[config.mk]
export PLATFORM = asap7
export DESIGN_NAME = mem_sp_burst_ctrl
export DESIGN_NICKNAME = d
export VERILOG_FILES = /design/src/rtl/mem_sp_burst_ctrl_pkg.sv /design/src/rtl/mem_skid_buf2.sv /design/src/rtl/mem_sp_burst_ctrl.sv
export SDC_FILE = /design/constraint.sdc
export NUM_CORES = 1
export LEC_CHECK = 0
export BUFFER_PORTS_ARGS = -buffer_cell BUFx2_ASAP7_75t_R
export CORE_ASPECT_RATIO = 0.6
export CORE_MARGIN = 0.5
export CORE_UTILIZATION = 51
export CORNER = BC
export CTS_CLUSTER_SIZE = 20
export DETAILED_ROUTE_END_ITERATION = 6
export GPL_TIMING_DRIVEN = 0
export PLACE_DENSITY = 0.79
export SYNTH_ARGS = -nofsm -noshare
export SYNTH_HDL_FRONTEND = slang
export SYNTH_SLANG_ARGS = --single-unit
export TNS_END_PERCENT = 1
[constraint.sdc]
# times in ps, capacitances in fF
create_clock -name clk -period 210 [get_ports clk]
set_input_delay 31.5 -clock clk [delete_from_list [all_inputs] [get_ports clk]]
set_output_delay 31.5 -clock clk [all_outputs]
set_load 2 [all_outputs]
[src/rtl/mem_sp_burst_ctrl_pkg.sv]
// Shared definitions for the single-port RAM burst controller: stream
// direction codes, FSM state encoding and the address-width helper macro.
`ifndef CLOG2
`define CLOG2(x) $clog2(x)
`endif

package mem_sp_burst_ctrl_pkg;

  localparam logic DIR_RD = 1'b0;
  localparam logic DIR_WR = 1'b1;

  typedef enum logic [1:0] {
    ST_IDLE = 2'd0,
    ST_RD   = 2'd1,
    ST_WR   = 2'd2,
    ST_DONE = 2'd3
  } state_e;

endpackage

[src/rtl/mem_skid_buf2.sv]
// Two-entry synchronous FIFO that absorbs read data already in flight from
// the RAM while the downstream stream is stalled.
module mem_skid_buf2 #(
  parameter int WIDTH = 8
) (
  input  logic             clk,
  input  logic             rst_n,
  input  logic             push_i,
  input  logic [WIDTH-1:0] data_i,
  input  logic             pop_i,
  output logic [WIDTH-1:0] data_o,
  output logic             full_o,
  output logic             empty_o,
  output logic [1:0]       count_o
);

  logic [WIDTH-1:0] mem_q [2];
  logic             wr_ptr_q;
  logic             rd_ptr_q;
  logic [1:0]       count_q;
  logic             do_push;
  logic             do_pop;

  assign full_o  = (count_q == 2'd2);
  assign empty_o = (count_q == 2'd0);
  assign count_o = count_q;
  assign data_o  = mem_q[rd_ptr_q];

  // A push into a full buffer is only legal when the head leaves this cycle.
  assign do_push = push_i && (!full_o || pop_i);
  assign do_pop  = pop_i && !empty_o;

  always_ff @(posedge clk) begin
    if (do_push) begin
      mem_q[wr_ptr_q] <= data_i;
    end
  end

  always_ff @(posedge clk) begin
    if (!rst_n) begin
      wr_ptr_q <= 1'b0;
      rd_ptr_q <= 1'b0;
      count_q  <= 2'd0;
    end else begin
      if (do_push) wr_ptr_q <= ~wr_ptr_q;
      if (do_pop)  rd_ptr_q <= ~rd_ptr_q;
      case ({do_push, do_pop})
        2'b10:   count_q <= count_q + 2'd1;
        2'b01:   count_q <= count_q - 2'd1;
        default: count_q <= count_q;
      endcase
    end
  end

endmodule

[src/rtl/mem_sp_burst_ctrl.sv]
// Burst controller for a single-port synchronous RAM: streams N words out of
// the RAM (hiding its 1-cycle read latency) or writes N streamed words into it.
`ifndef CLOG2
`define CLOG2(x) $clog2(x)
`endif

module mem_sp_burst_ctrl
  import mem_sp_burst_ctrl_pkg::*;
#(
  parameter int WIDTH = 8,
  parameter int DEPTH = 64,
  parameter int AW    = `CLOG2(DEPTH)
) (
  input  logic             clk,
  input  logic             rst_n,
  input  logic             start,
  input  logic             dir,
  input  logic [AW-1:0]    base,
  input  logic [AW:0]      len,
  output logic             busy,
  output logic             done,
  output logic [WIDTH-1:0] m_data,
  output logic             m_valid,
  input  logic             m_ready,
  input  logic [WIDTH-1:0] s_data,
  input  logic             s_valid,
  output logic             s_ready,
  output logic [AW-1:0]    mem_addr,
  output logic             mem_en,
  output logic             mem_we,
  output logic [WIDTH-1:0] mem_di,
  input  logic [WIDTH-1:0] mem_do,
  output state_e           dbg_state
);

  // Streams: a beat transfers on the cycle where valid && ready are both high
  // at the rising clk edge; valid never depends combinationally on ready.

  state_e        state_q;
  logic [AW-1:0] addr_q;
  logic [AW:0]   len_q;
  logic [AW:0]   cnt_q;
  logic [AW:0]   pop_cnt_q;
  logic          inflight_q;
  logic          busy_q;
  logic          done_q;

  logic          buf_full;
  logic          buf_empty;
  logic [1:0]    buf_count;
  logic          pop;
  logic [2:0]    room;
  logic          rd_issue;
  logic          wr_fire;
  logic [AW-1:0] addr_nxt;

  mem_skid_buf2 #(.WIDTH(WIDTH)) u_skid (
    .clk     (clk),
    .rst_n   (rst_n),
    .push_i  (inflight_q),
    .data_i  (mem_do),
    .pop_i   (pop),
    .data_o  (m_data),
    .full_o  (buf_full),
    .empty_o (buf_empty),
    .count_o (buf_count)
  );

  assign m_valid   = !buf_empty;
  assign pop       = m_valid && m_ready;
  assign busy      = busy_q;
  assign done      = done_q;
  assign dbg_state = state_q;
  assign mem_addr  = addr_q;
  assign mem_di    = s_data;

  always_comb begin
    // Words that will sit in the buffer next cycle if nothing new is issued.
    room     = 3'(buf_count) + 3'(inflight_q) - 3'(pop);
    rd_issue = (state_q == ST_RD) && (cnt_q < len_q) && (room < 3'd2)
               && !(buf_full && !pop);
    s_ready  = (state_q == ST_WR) && (cnt_q < len_q);
    wr_fire  = s_valid && s_ready;
    mem_en   = rd_issue || wr_fire;
    mem_we   = wr_fire;
    // DEPTH need not be a power of two, so wrap by compare rather than mask.
    addr_nxt = (addr_q == AW'(DEPTH - 1)) ? '0 : addr_q + 1'b1;
  end

  always_ff @(posedge clk) begin
    if (!rst_n) begin
      state_q    <= ST_IDLE;
      addr_q     <= '0;
      len_q      <= '0;
      cnt_q      <= '0;
      pop_cnt_q  <= '0;
      inflight_q <= 1'b0;
      busy_q     <= 1'b0;
      done_q     <= 1'b0;
    end else begin
      inflight_q <= rd_issue;
      done_q     <= 1'b0;
      unique case (state_q)
        ST_IDLE: begin
          if (start) begin
            addr_q    <= base;
            len_q     <= len;
            cnt_q     <= '0;
            pop_cnt_q <= '0;
            busy_q    <= 1'b1;
            if (len == '0) begin
              state_q <= ST_DONE;
              done_q  <= 1'b1;
            end else if (dir == DIR_WR) begin
              state_q <= ST_WR;
            end else begin
              state_q <= ST_RD;
            end
          end
        end
        ST_RD: begin
          if (rd_issue) begin
            cnt_q  <= cnt_q + 1'b1;
            addr_q <= addr_nxt;
          end
          if (pop) begin
            pop_cnt_q <= pop_cnt_q + 1'b1;
            if (pop_cnt_q + 1'b1 == len_q) begin
              state_q <= ST_DONE;
              done_q  <= 1'b1;
            end
          end
        end
        ST_WR: begin
          if (wr_fire) begin
            cnt_q  <= cnt_q + 1'b1;
            addr_q <= addr_nxt;
          end else if (cnt_q == len_q) begin
            state_q <= ST_DONE;
            done_q  <= 1'b1;
          end
        end
        ST_DONE: begin
          state_q <= ST_IDLE;
          busy_q  <= 1'b0;
        end
        default: state_q <= ST_IDLE;
      endcase
    end
  end

endmodule

==> results of run 1 <==
[critical path, delay by kind of cell, from the launching register on]
family	cells	cell delay, ps
AO/OA/AOI/OAI	4	95
flip-flops	1	53
buffers and inverters	2	28
XOR/XNOR	1	19
AND/OR/NAND/NOR	1	13
[through the flow]
step	power, W	instances	utilization [%]
global route	0.001608	522	61.54
detailed placement	0.001294	498	58.60
CTS	0.001556	519	61.20
finish	0.001563	522	61.54
floorplan	0.001164	389	-
global placement	0.001287	498	58.60
[placed cells by master (no fill, tap or decap), types with 8 or more instances in the layout]
master / netlist / routed
NAND2x1: 27 / 27
OA211x2: 16 / 16
OR3x1: 11 / 11
AND2x2: 13 / 12
AND4x1: 11 / 11
AOI21x1: 9 / 9
DFFHQNx1: 53 / 48
INVx1: 48 / 47
XNOR2x2: 8 / 8
OA21x2: 23 / 23
AO21x1: 22 / 22
AND3x1: 19 / 19
AO32x1: 13 / 13
BUFx3: 2 / 17
NOR2x1: 28 / 28
BUFx2: 33 / 86
[sequential cells by signal, indices dropped and copies added (netlist names), named ones only]
name / cells
len_q: 7
u_skid.mem_q: 16
dbg_state: 2
cnt_q: 7
mem_addr: 6
pop_cnt_q: 7
u_skid.wr_ptr_q: 1
u_skid.count_o: 2
inflight_q: 1
u_skid.rd_ptr_q: 1
done: 1
busy: 1
[power by group]
group / switching, W / internal, W / total [W] / leakage (nW)
logic: 0.000333 / 0.000393 / 0.000726 / 25.4
registers: 0.0000724 / 0.000527 / 0.000599 / 8.72
clock network: 0.000132 / 0.000105 / 0.000238 / 0.777
total: 0.000538 / 0.00103 / 0.00156 / 34.9
[kinds of logic (layout without fill, tap and decap cells)]
| logic type | Yosys count | after routing |
|---|---|---|
| simple gates | 127 | 127 |
| compound gates | 111 | 111 |
| xor+xnor | 12 | 12 |
| flops | 53 | 53 |
| buf+inv | 86 | 165 |
[final timing paths]
path                 start           to  slack, ps  depth (start not counted)
setup / recovery  len_q[5]       mem_en        -79                          8
hold / removal      len[4]     len_q[4]          6                          2
setup reg to reg  len_q[5]  mem_addr[4]        -25                          8
hold reg to reg       busy         busy         46                          2
[routing by layer]
metal / global-route usage (%) / part of all wire (%) / vias up
M7: 0 / 0 / -
M6: 0 / 0 / 0
M5: 2.273 / 3.0 / 0
M4: 3.502 / 11 / 43
M3: 19.47 / 43 / 243
M2: 28.31 / 42 / 2031
M1: - / - / 1501
[layout make-up]
type | instances | area (um2)
Timing Repair Buffer | 71 | 5.395
Inverter | 49 | 2.172
Fill cell | 483 | 34.67
Clock buffer | 7 | 0.8602
Sequential cell | 53 | 15.53
Multi-Input combinational cell | 250 | 26.78
Clock inverter | 1 | 0.1021
Buffer | 37 | 3.062
Tap cell | 54 | 1.575
[timing repair]
| item | CTS | global route |
|---|---|---|
| pin swaps | 5 | 8 |
| endpoints found under the setup margin | 18 | 24 |
| setup buffers | 5 | 3 |
| hold buffers | 8 | 0 |
| endpoints found under the hold margin | 16 | 0 |
| resized for setup | 17 | 2 |
==> results.yml, run 1 <==
status:
  status: "finished, violations left"
  violations: "negative setup slack"
synthesis:
  ys_seq_area_share_pct: 32.74
  synth_simple_gate_area_share_pct: 24.77
  synth_seq_cells: 53
  synth_area_um2: 47.21
  ys_warn_count: 1
  yosys.area.top_type: "DFFHQNx1"
  synth_commonest_cells: "DFFHQNx1 (53), INVx1 (48), BUFx2 (33)"
  synth.area.top_cells: "DFFHQNx1 (33%), NOR2x1 (5.2%), BUFx2 (5.1%), NAND2x1 (5.0%), OA21x2 (5.0%)"
  synth_nets: 424
  synth_cell_types: 38
  avgSynthCellArea_um2: 0.1214
  synth-adder-area-share_pct: 0
  synth_comb_area_leader: "compound AO/OA/AOI/OAI gates"
  synth_compound_area_share_pct: 27.67
  synth_xor_area_share_pct: 4.169
  synthMostInstantiatedCell: "DFFHQNx1"
  syn_inst: 389
  yosysTopAreaCellShare_pct: 32.74
  async_reset_ff_share_pct: 0
  synth_flop_cell: "DFFHQNx1"
detailed_routing:
  drc_errors: 0
  drtIter0Drc: 98
  m4_length_um: 113
  vias: 3818
  drtPass1Iterations: 4
  wl_m2_um: 416
  detail-route-antenna-nets: 0
  viasPerCell: 7.314
  avgRoutedWirePerCell_um: 1.895
  wl_m3_um: 428
  drt-total-wl_um: 989
timing:
  finalSetupViolations: 16
  fin_crit_sh_pct: 137.7
  skew_ps: 3.913
  tns_ps: -429.9
  timing.final.ws_setup_ps: -79.10
  drv_slew: 0
  max_slew_margin_pct: 80.46
  post-route-min-period_ps: 289.1
  rsz0062_at_grt: "true"
  hold_violations: 0
  fmax_mhz: 3459
  hold_ws_ps: 5.780
  worstMarginPinSlew_ps: 62.51
flow_run:
  maxCapViolations: 0
critical_path:
  path_cells: "XNOR2x1 > OA211x2 > OA31x2 > AO21x2 > AOI22x1 > BUFx6f > AND2x4 > BUFx6f"
  path_max_fanout: 6
  max_stage_delay_ps: 53
  worstPathArrival_ps: 258
  cp.required_ps: 179
  startpoint_type: "register"
  crit_slowest_cell: "DFFHQNx2"
  crit_type: "reg2out"
  crit_path_end_kind: "output pin"
  cp_common_cell: "BUFx6f"
grt:
  grt.total_usage_pct: 11.01
  overflow: 0
  grt_pass1_vias: 3355
  grt_pass1_wl_mm: 1.567
  grt_max_degree: 17
clock_tree:
  clock_sinks: 53
  insertion_delay_ps: 46
  tritoncts: "built"
  cts_root_buf: "BUFx4"
  numCtsBuffers: 5
  path_clk_slew_ps: 24
  cts_buffer_depth: 2
  h-tree-depth: 2
die:
  start_util_pct: 52.37
  die_x_um: 13.42
  die_area_um2: 113.4
  rows: 27
  core_um2: 90.15
  ios: 65
  dieHeight_um: 8.452
place:
  port_buffers: 55
  dpl_worst_slack_ps: -43.79
  placed_cell_area_um2: 52.82
  gp_congestion: 0.5384
  dp_hpwl_um: 734.2
finish:
  num_antenna_cells: 0
  area_growth_pct: 17.51
  final_layout_size_suffix_gt1_share_pct: 44.02
  num-nets-final: 502
  fin_area_um2: 55.48
power_and_ir_drop:
  p_leak_nw: 34.95
  powerDensity_nw_per_um2: 28180
  ir_drop_v: 0.006632
min_path:
  hp-class: "in2reg"
Power figures use the tool's default switching activity.
==> inputs of run 2 (changes only) <==
Settings changed: CORE_UTILIZATION 51 to 45, PLACE_DENSITY 0.79 to 0.71.
Clock period 210 ps to 260 ps, I/O delays scaled along.
==> results.yml, run 2 (same netlist as run 1, synthesis figures left out) <==
critical_path:
  max_stage_delay_ps: 48
  cp.required_ps: 221
  path_max_fanout: 3
  crit_type: "reg2out"
  worstPathArrival_ps: 235
  crit_path_end_kind: "output pin"
  startpoint_type: "register"
  crit_slowest_cell: "DFFHQNx1"
  path_cells: "XNOR2x1 > OA211x2 > OA31x2 > BUFx3 > NAND2x1 > AND3x1 > AND2x2 > BUFx3"
  cp_common_cell: "BUFx3"
grt:
  overflow: 0
  grt_max_degree: 18
  grt.total_usage_pct: 9.636
  grt_pass1_wl_mm: 1.555
  grt_pass1_vias: 3381
timing:
  skew_ps: 3.727
  max_slew_margin_pct: 80.91
  rsz0062_at_grt: "true"
  hold_violations: 0
  timing.final.ws_setup_ps: -14.31
  post-route-min-period_ps: 274.3
  worstMarginPinSlew_ps: 61.09
  drv_slew: 0
  tns_ps: -29.54
  fmax_mhz: 3645
  finalSetupViolations: 3
  fin_crit_sh_pct: 105.5
finish:
  mostFrequentLayoutCell: "BUFx2"
  final_layout_size_suffix_gt1_share_pct: 42.76
  num_antenna_cells: 0
  largest_register_ffs: 16
  fin_area_um2: 55.05
  max_flop_register: "u_skid.mem_q"
  layout_common_cells: "BUFx2 (83), DFFHQNx1 (51), INVx1 (47)"
  utilization_pct: 53.36
  num-nets-final: 497
  area_growth_pct: 16.62
power_and_ir_drop:
  total_power_w: 0.001256
  p_leak_nw: 34.50
  ir_drop_v: 0.004968
  powerDensity_nw_per_um2: 22820
clock_tree:
  cts_buffer_depth: 2
  numCtsBuffers: 5
  cts_root_buf: "BUFx4"
  insertion_delay_ps: 46
  path_clk_slew_ps: 24
  h-tree-depth: 2
  tritoncts: "built"
  clock_sinks: 53
die:
  die_area_um2: 127.1
  core_um2: 103.2
  dieHeight_um: 8.934
  rows: 29
  die_x_um: 14.22
  ios: 65
  start_util_pct: 45.76
detailed_routing:
  drtPass1Iterations: 4
  drt-total-wl_um: 984
  wl_m2_um: 431
  viasPerCell: 7.353
  drc_errors: 0
  m4_length_um: 130
  detail-route-antenna-nets: 0
  drtIter0Drc: 125
  vias: 3831
  avgRoutedWirePerCell_um: 1.889
  wl_m3_um: 401
min_path:
  hp-class: "in2reg"
place:
  placed_cell_area_um2: 52.91
  port_buffers: 55
  gp_congestion: 0.5630
  dp_hpwl_um: 740.3
status:
  status: "finished, violations left"
  violations: "negative setup slack"
flow_run:
  maxCapViolations: 0
-- run 2: metal layers --
metal / track usage (%) / share of wire [%] / vias to the layer above
M3: 15.76 / 41 / 300
M2: 27.07 / 44 / 1995
M7: 0 / 0 / -
M4: 2.776 / 13 / 43
M5: 1.612 / 2.1 / 0
M1: - / - / 1493
M6: 0 / 0 / 0
-- run 2: metrics by stage --
stage                     instances  setup WS (ps)  hold slack [ps]
after floorplan                 389          23.42            42.58
after global placement          502         -4.593            44.78
after detailed placement        502         -4.221            44.55
after CTS                       522         -22.59            5.217
after global routing            521         -20.55            3.740
final                           521         -14.31            6.069
-- run 2: critical path: cells and delay by family (launching register included) --
family | cells | cell delay [ps]
AO/OA/AOI/OAI | 2 | 50
XOR/XNOR | 1 | 19
buffers and inverters | 2 | 27
flip-flops | 1 | 48
AND/OR/NAND/NOR | 3 | 44
-- run 2: repair_timing --
item,CTS,global route
pin swaps,6,1
setup buffers,12,0
hold buffers,0,0
gates resized for setup,12,0
endpoints found under the setup margin,3,3
-- run 2: path summary, 6_finish.rpt --
check / start / to / slack (ps) / cells past startpoint
hold reg to reg: busy / busy / 45 / 2
setup reg to reg: cnt_q[5] / mem_addr[4] / 34 / 8
hold / removal: mem_do[4] / u_skid.mem_q[0][4] / 6 / 2
setup / recovery: cnt_q[5] / mem_we / -14 / 8
-- run 2: where the power goes --
| part | internal (W) | switching, W |
|---|---|---|
| Sequential | 0.000425 | 0.0000547 |
| Combinational | 0.000314 | 0.000271 |
| Clock | 0.0000794 | 0.000112 |
-- run 2: final cells by class --
type | count | area, um2
Sequential cell | 53 | 15.48
Buffer | 36 | 2.814
Clock buffer | 6 | 0.7436
Tap cell | 58 | 1.691
Multi-Input combinational cell | 250 | 26.78
Timing Repair Buffer | 67 | 5.161
Clock inverter | 2 | 0.2041
Fill cell | 551 | 48.11
Inverter | 49 | 2.172
==> inputs of run 3 (changes only) <==
Settings changed: SETUP_SLACK_MARGIN from default to 50.0.
==> results.yml, run 3 (same netlist as run 1, synthesis figures left out) <==
critical_path:
  path_cells: "INVx1 > OA211x2 > OR4x1 > AO21x2 > AOI22x1 > BUFx6f > AND2x4 > BUFx6f"
  cp.required_ps: 221
  cp_common_cell: "BUFx6f"
  path_max_fanout: 3
  crit_path_end_kind: "output pin"
  crit_slowest_cell: "DFFHQNx1"
  startpoint_type: "register"
  max_stage_delay_ps: 49
  crit_type: "reg2out"
  worstPathArrival_ps: 243
detailed_routing:
  drtPass1Iterations: 4
  drt-total-wl_mm: 1.008
  detail-route-antenna-nets: 0
  avgRoutedWirePerCell_um: 1.927
  viasPerCell: 7.218
  drc_errors: 0
  drtIter0Drc: 150
  vias: 3775
power_and_ir_drop:
  ir_drop_v: 0.004489
  p_comb_share_pct: 47.1
  clkPwrFrac_pct: 14.9
  power_switching_w: 0.0004381
  p_leak_nw: 35.41
  internal-power_w: 0.0008241
  powerDensity_nw_per_um2: 22630
  power_frac_seq_pct: 38.0
  switching_share_pct: 34.71
timing:
  tns_ps: -34.07
  post-route-min-period_ps: 282.1
  rsz0062_at_grt: "true"
  drv_slew: 0
  finalSetupViolations: 2
  hold_violations: 0
  max_slew_margin_pct: 82.21
  timing.final.ws_setup_ps: -22.08
  fin_crit_sh_pct: 108.5
  hold_ws_ps: 6.148
  skew_ps: 3.402
  worstMarginPinSlew_ps: 56.94
  fmax_mhz: 3545
grt:
  grt_pass1_wl_mm: 1.581
  grt_pass1_vias: 3397
  overflow: 0
  grt_max_degree: 18
  grt.total_usage_pct: 9.859
clock_tree:
  h-tree-depth: 2
  numCtsBuffers: 5
  cts_buffer_depth: 2
  insertion_delay_ps: 45
  path_clk_slew_ps: 23
  cts_root_buf: "BUFx4"
  tritoncts: "built"
  clock_sinks: 53
finish:
  max_flop_register: "u_skid.mem_q"
  final_layout_size_suffix_gt1_share_pct: 44.52
  layout_common_cells: "BUFx2 (78), DFFHQNx1 (47), INVx1 (46)"
  area_growth_pct: 18.16
  utilization_pct: 54.07
  num_antenna_cells: 0
  largest_register_ffs: 16
  mostFrequentLayoutCell: "BUFx2"
  num-nets-final: 499
place:
  gp_congestion: 0.6162
  dpl_worst_slack_ps: -1.468
  dp_hpwl_um: 761.3
  port_buffers: 55
min_path:
  hp-class: "in2reg"
die:
  ios: 65
  core_um2: 103.2
  dieHeight_um: 8.934
  die_area_um2: 127.1
  start_util_pct: 45.76
  rows: 29
  die_x_um: 14.22
status:
  status: "finished, violations left"
  violations: "negative setup slack"
flow_run:
  maxCapViolations: 0
run 3: repair_timing:
item / 4_1_cts / 5_1_grt
setup buffers: 13 / 0
resized for setup: 19 / 5
endpoints found under the setup margin: 29 / 27
pin swaps: 10 / 10
hold buffers: 0 / 0
run 3: worst max-delay path: cells and delay by family, from the launching register on:
family | cells | cell delay, ps
AND/OR/NAND/NOR | 2 | 39
flip-flops | 1 | 49
buffers and inverters | 3 | 39
AO/OA/AOI/OAI | 3 | 69
run 3: metrics by stage:
stage	instance area, um2	power, W	instances
floorplan	47.24	0.0009405	389
global placement	52.94	0.001041	502
detailed placement	52.94	0.001045	502
CTS	55.67	0.001261	523
global route	55.78	0.001301	523
finish	55.78	0.001262	523
run 3: final cells by class:
type,count,area (um2)
repair buffers,68,5.249
flip-flops and latches,53,15.54
clock inverters,2,0.3937
fillers,577,47.39
well taps,58,1.691
clock buffers,6,0.7436
inverters,49,2.187
plain buffers,37,3.120
multi-input cells,250,26.86
run 3: power by group through the flow:
stage	clock, W	sequential [W]	combinational [W]
after detailed placement	0	0.000496	0.000549
after CTS	0.000190	0.000480	0.000591
final	0.000188	0.000480	0.000594
after global placement	0	0.000495	0.000546
after global routing	0.000199	0.000485	0.000618
after floorplan	0	0.000490	0.000450
run 3: metal layers:
metal | global-route usage, % | wire length, um | up-vias
M6 | 0 | 0 | 0
M3 | 16.07 | 406 | 262
M7 | 0 | 0 | -
M2 | 27.34 | 448 | 1973
M1 | - | - | 1496
M5 | 1.886 | 23 | 0
M4 | 3.063 | 129 | 44
run 3: path summary, 6_finish.rpt:
path / start / endpoint / slack, ps / cells past startpoint
worst min register to register: busy / busy / 46 / 2
worst max register to register: len_q[6] / cnt_q[1] / 32 / 8
worst max-delay path: cnt_q[5] / mem_en / -22 / 8
worst min-delay path: mem_do[5] / u_skid.mem_q[1][5] / 6 / 2
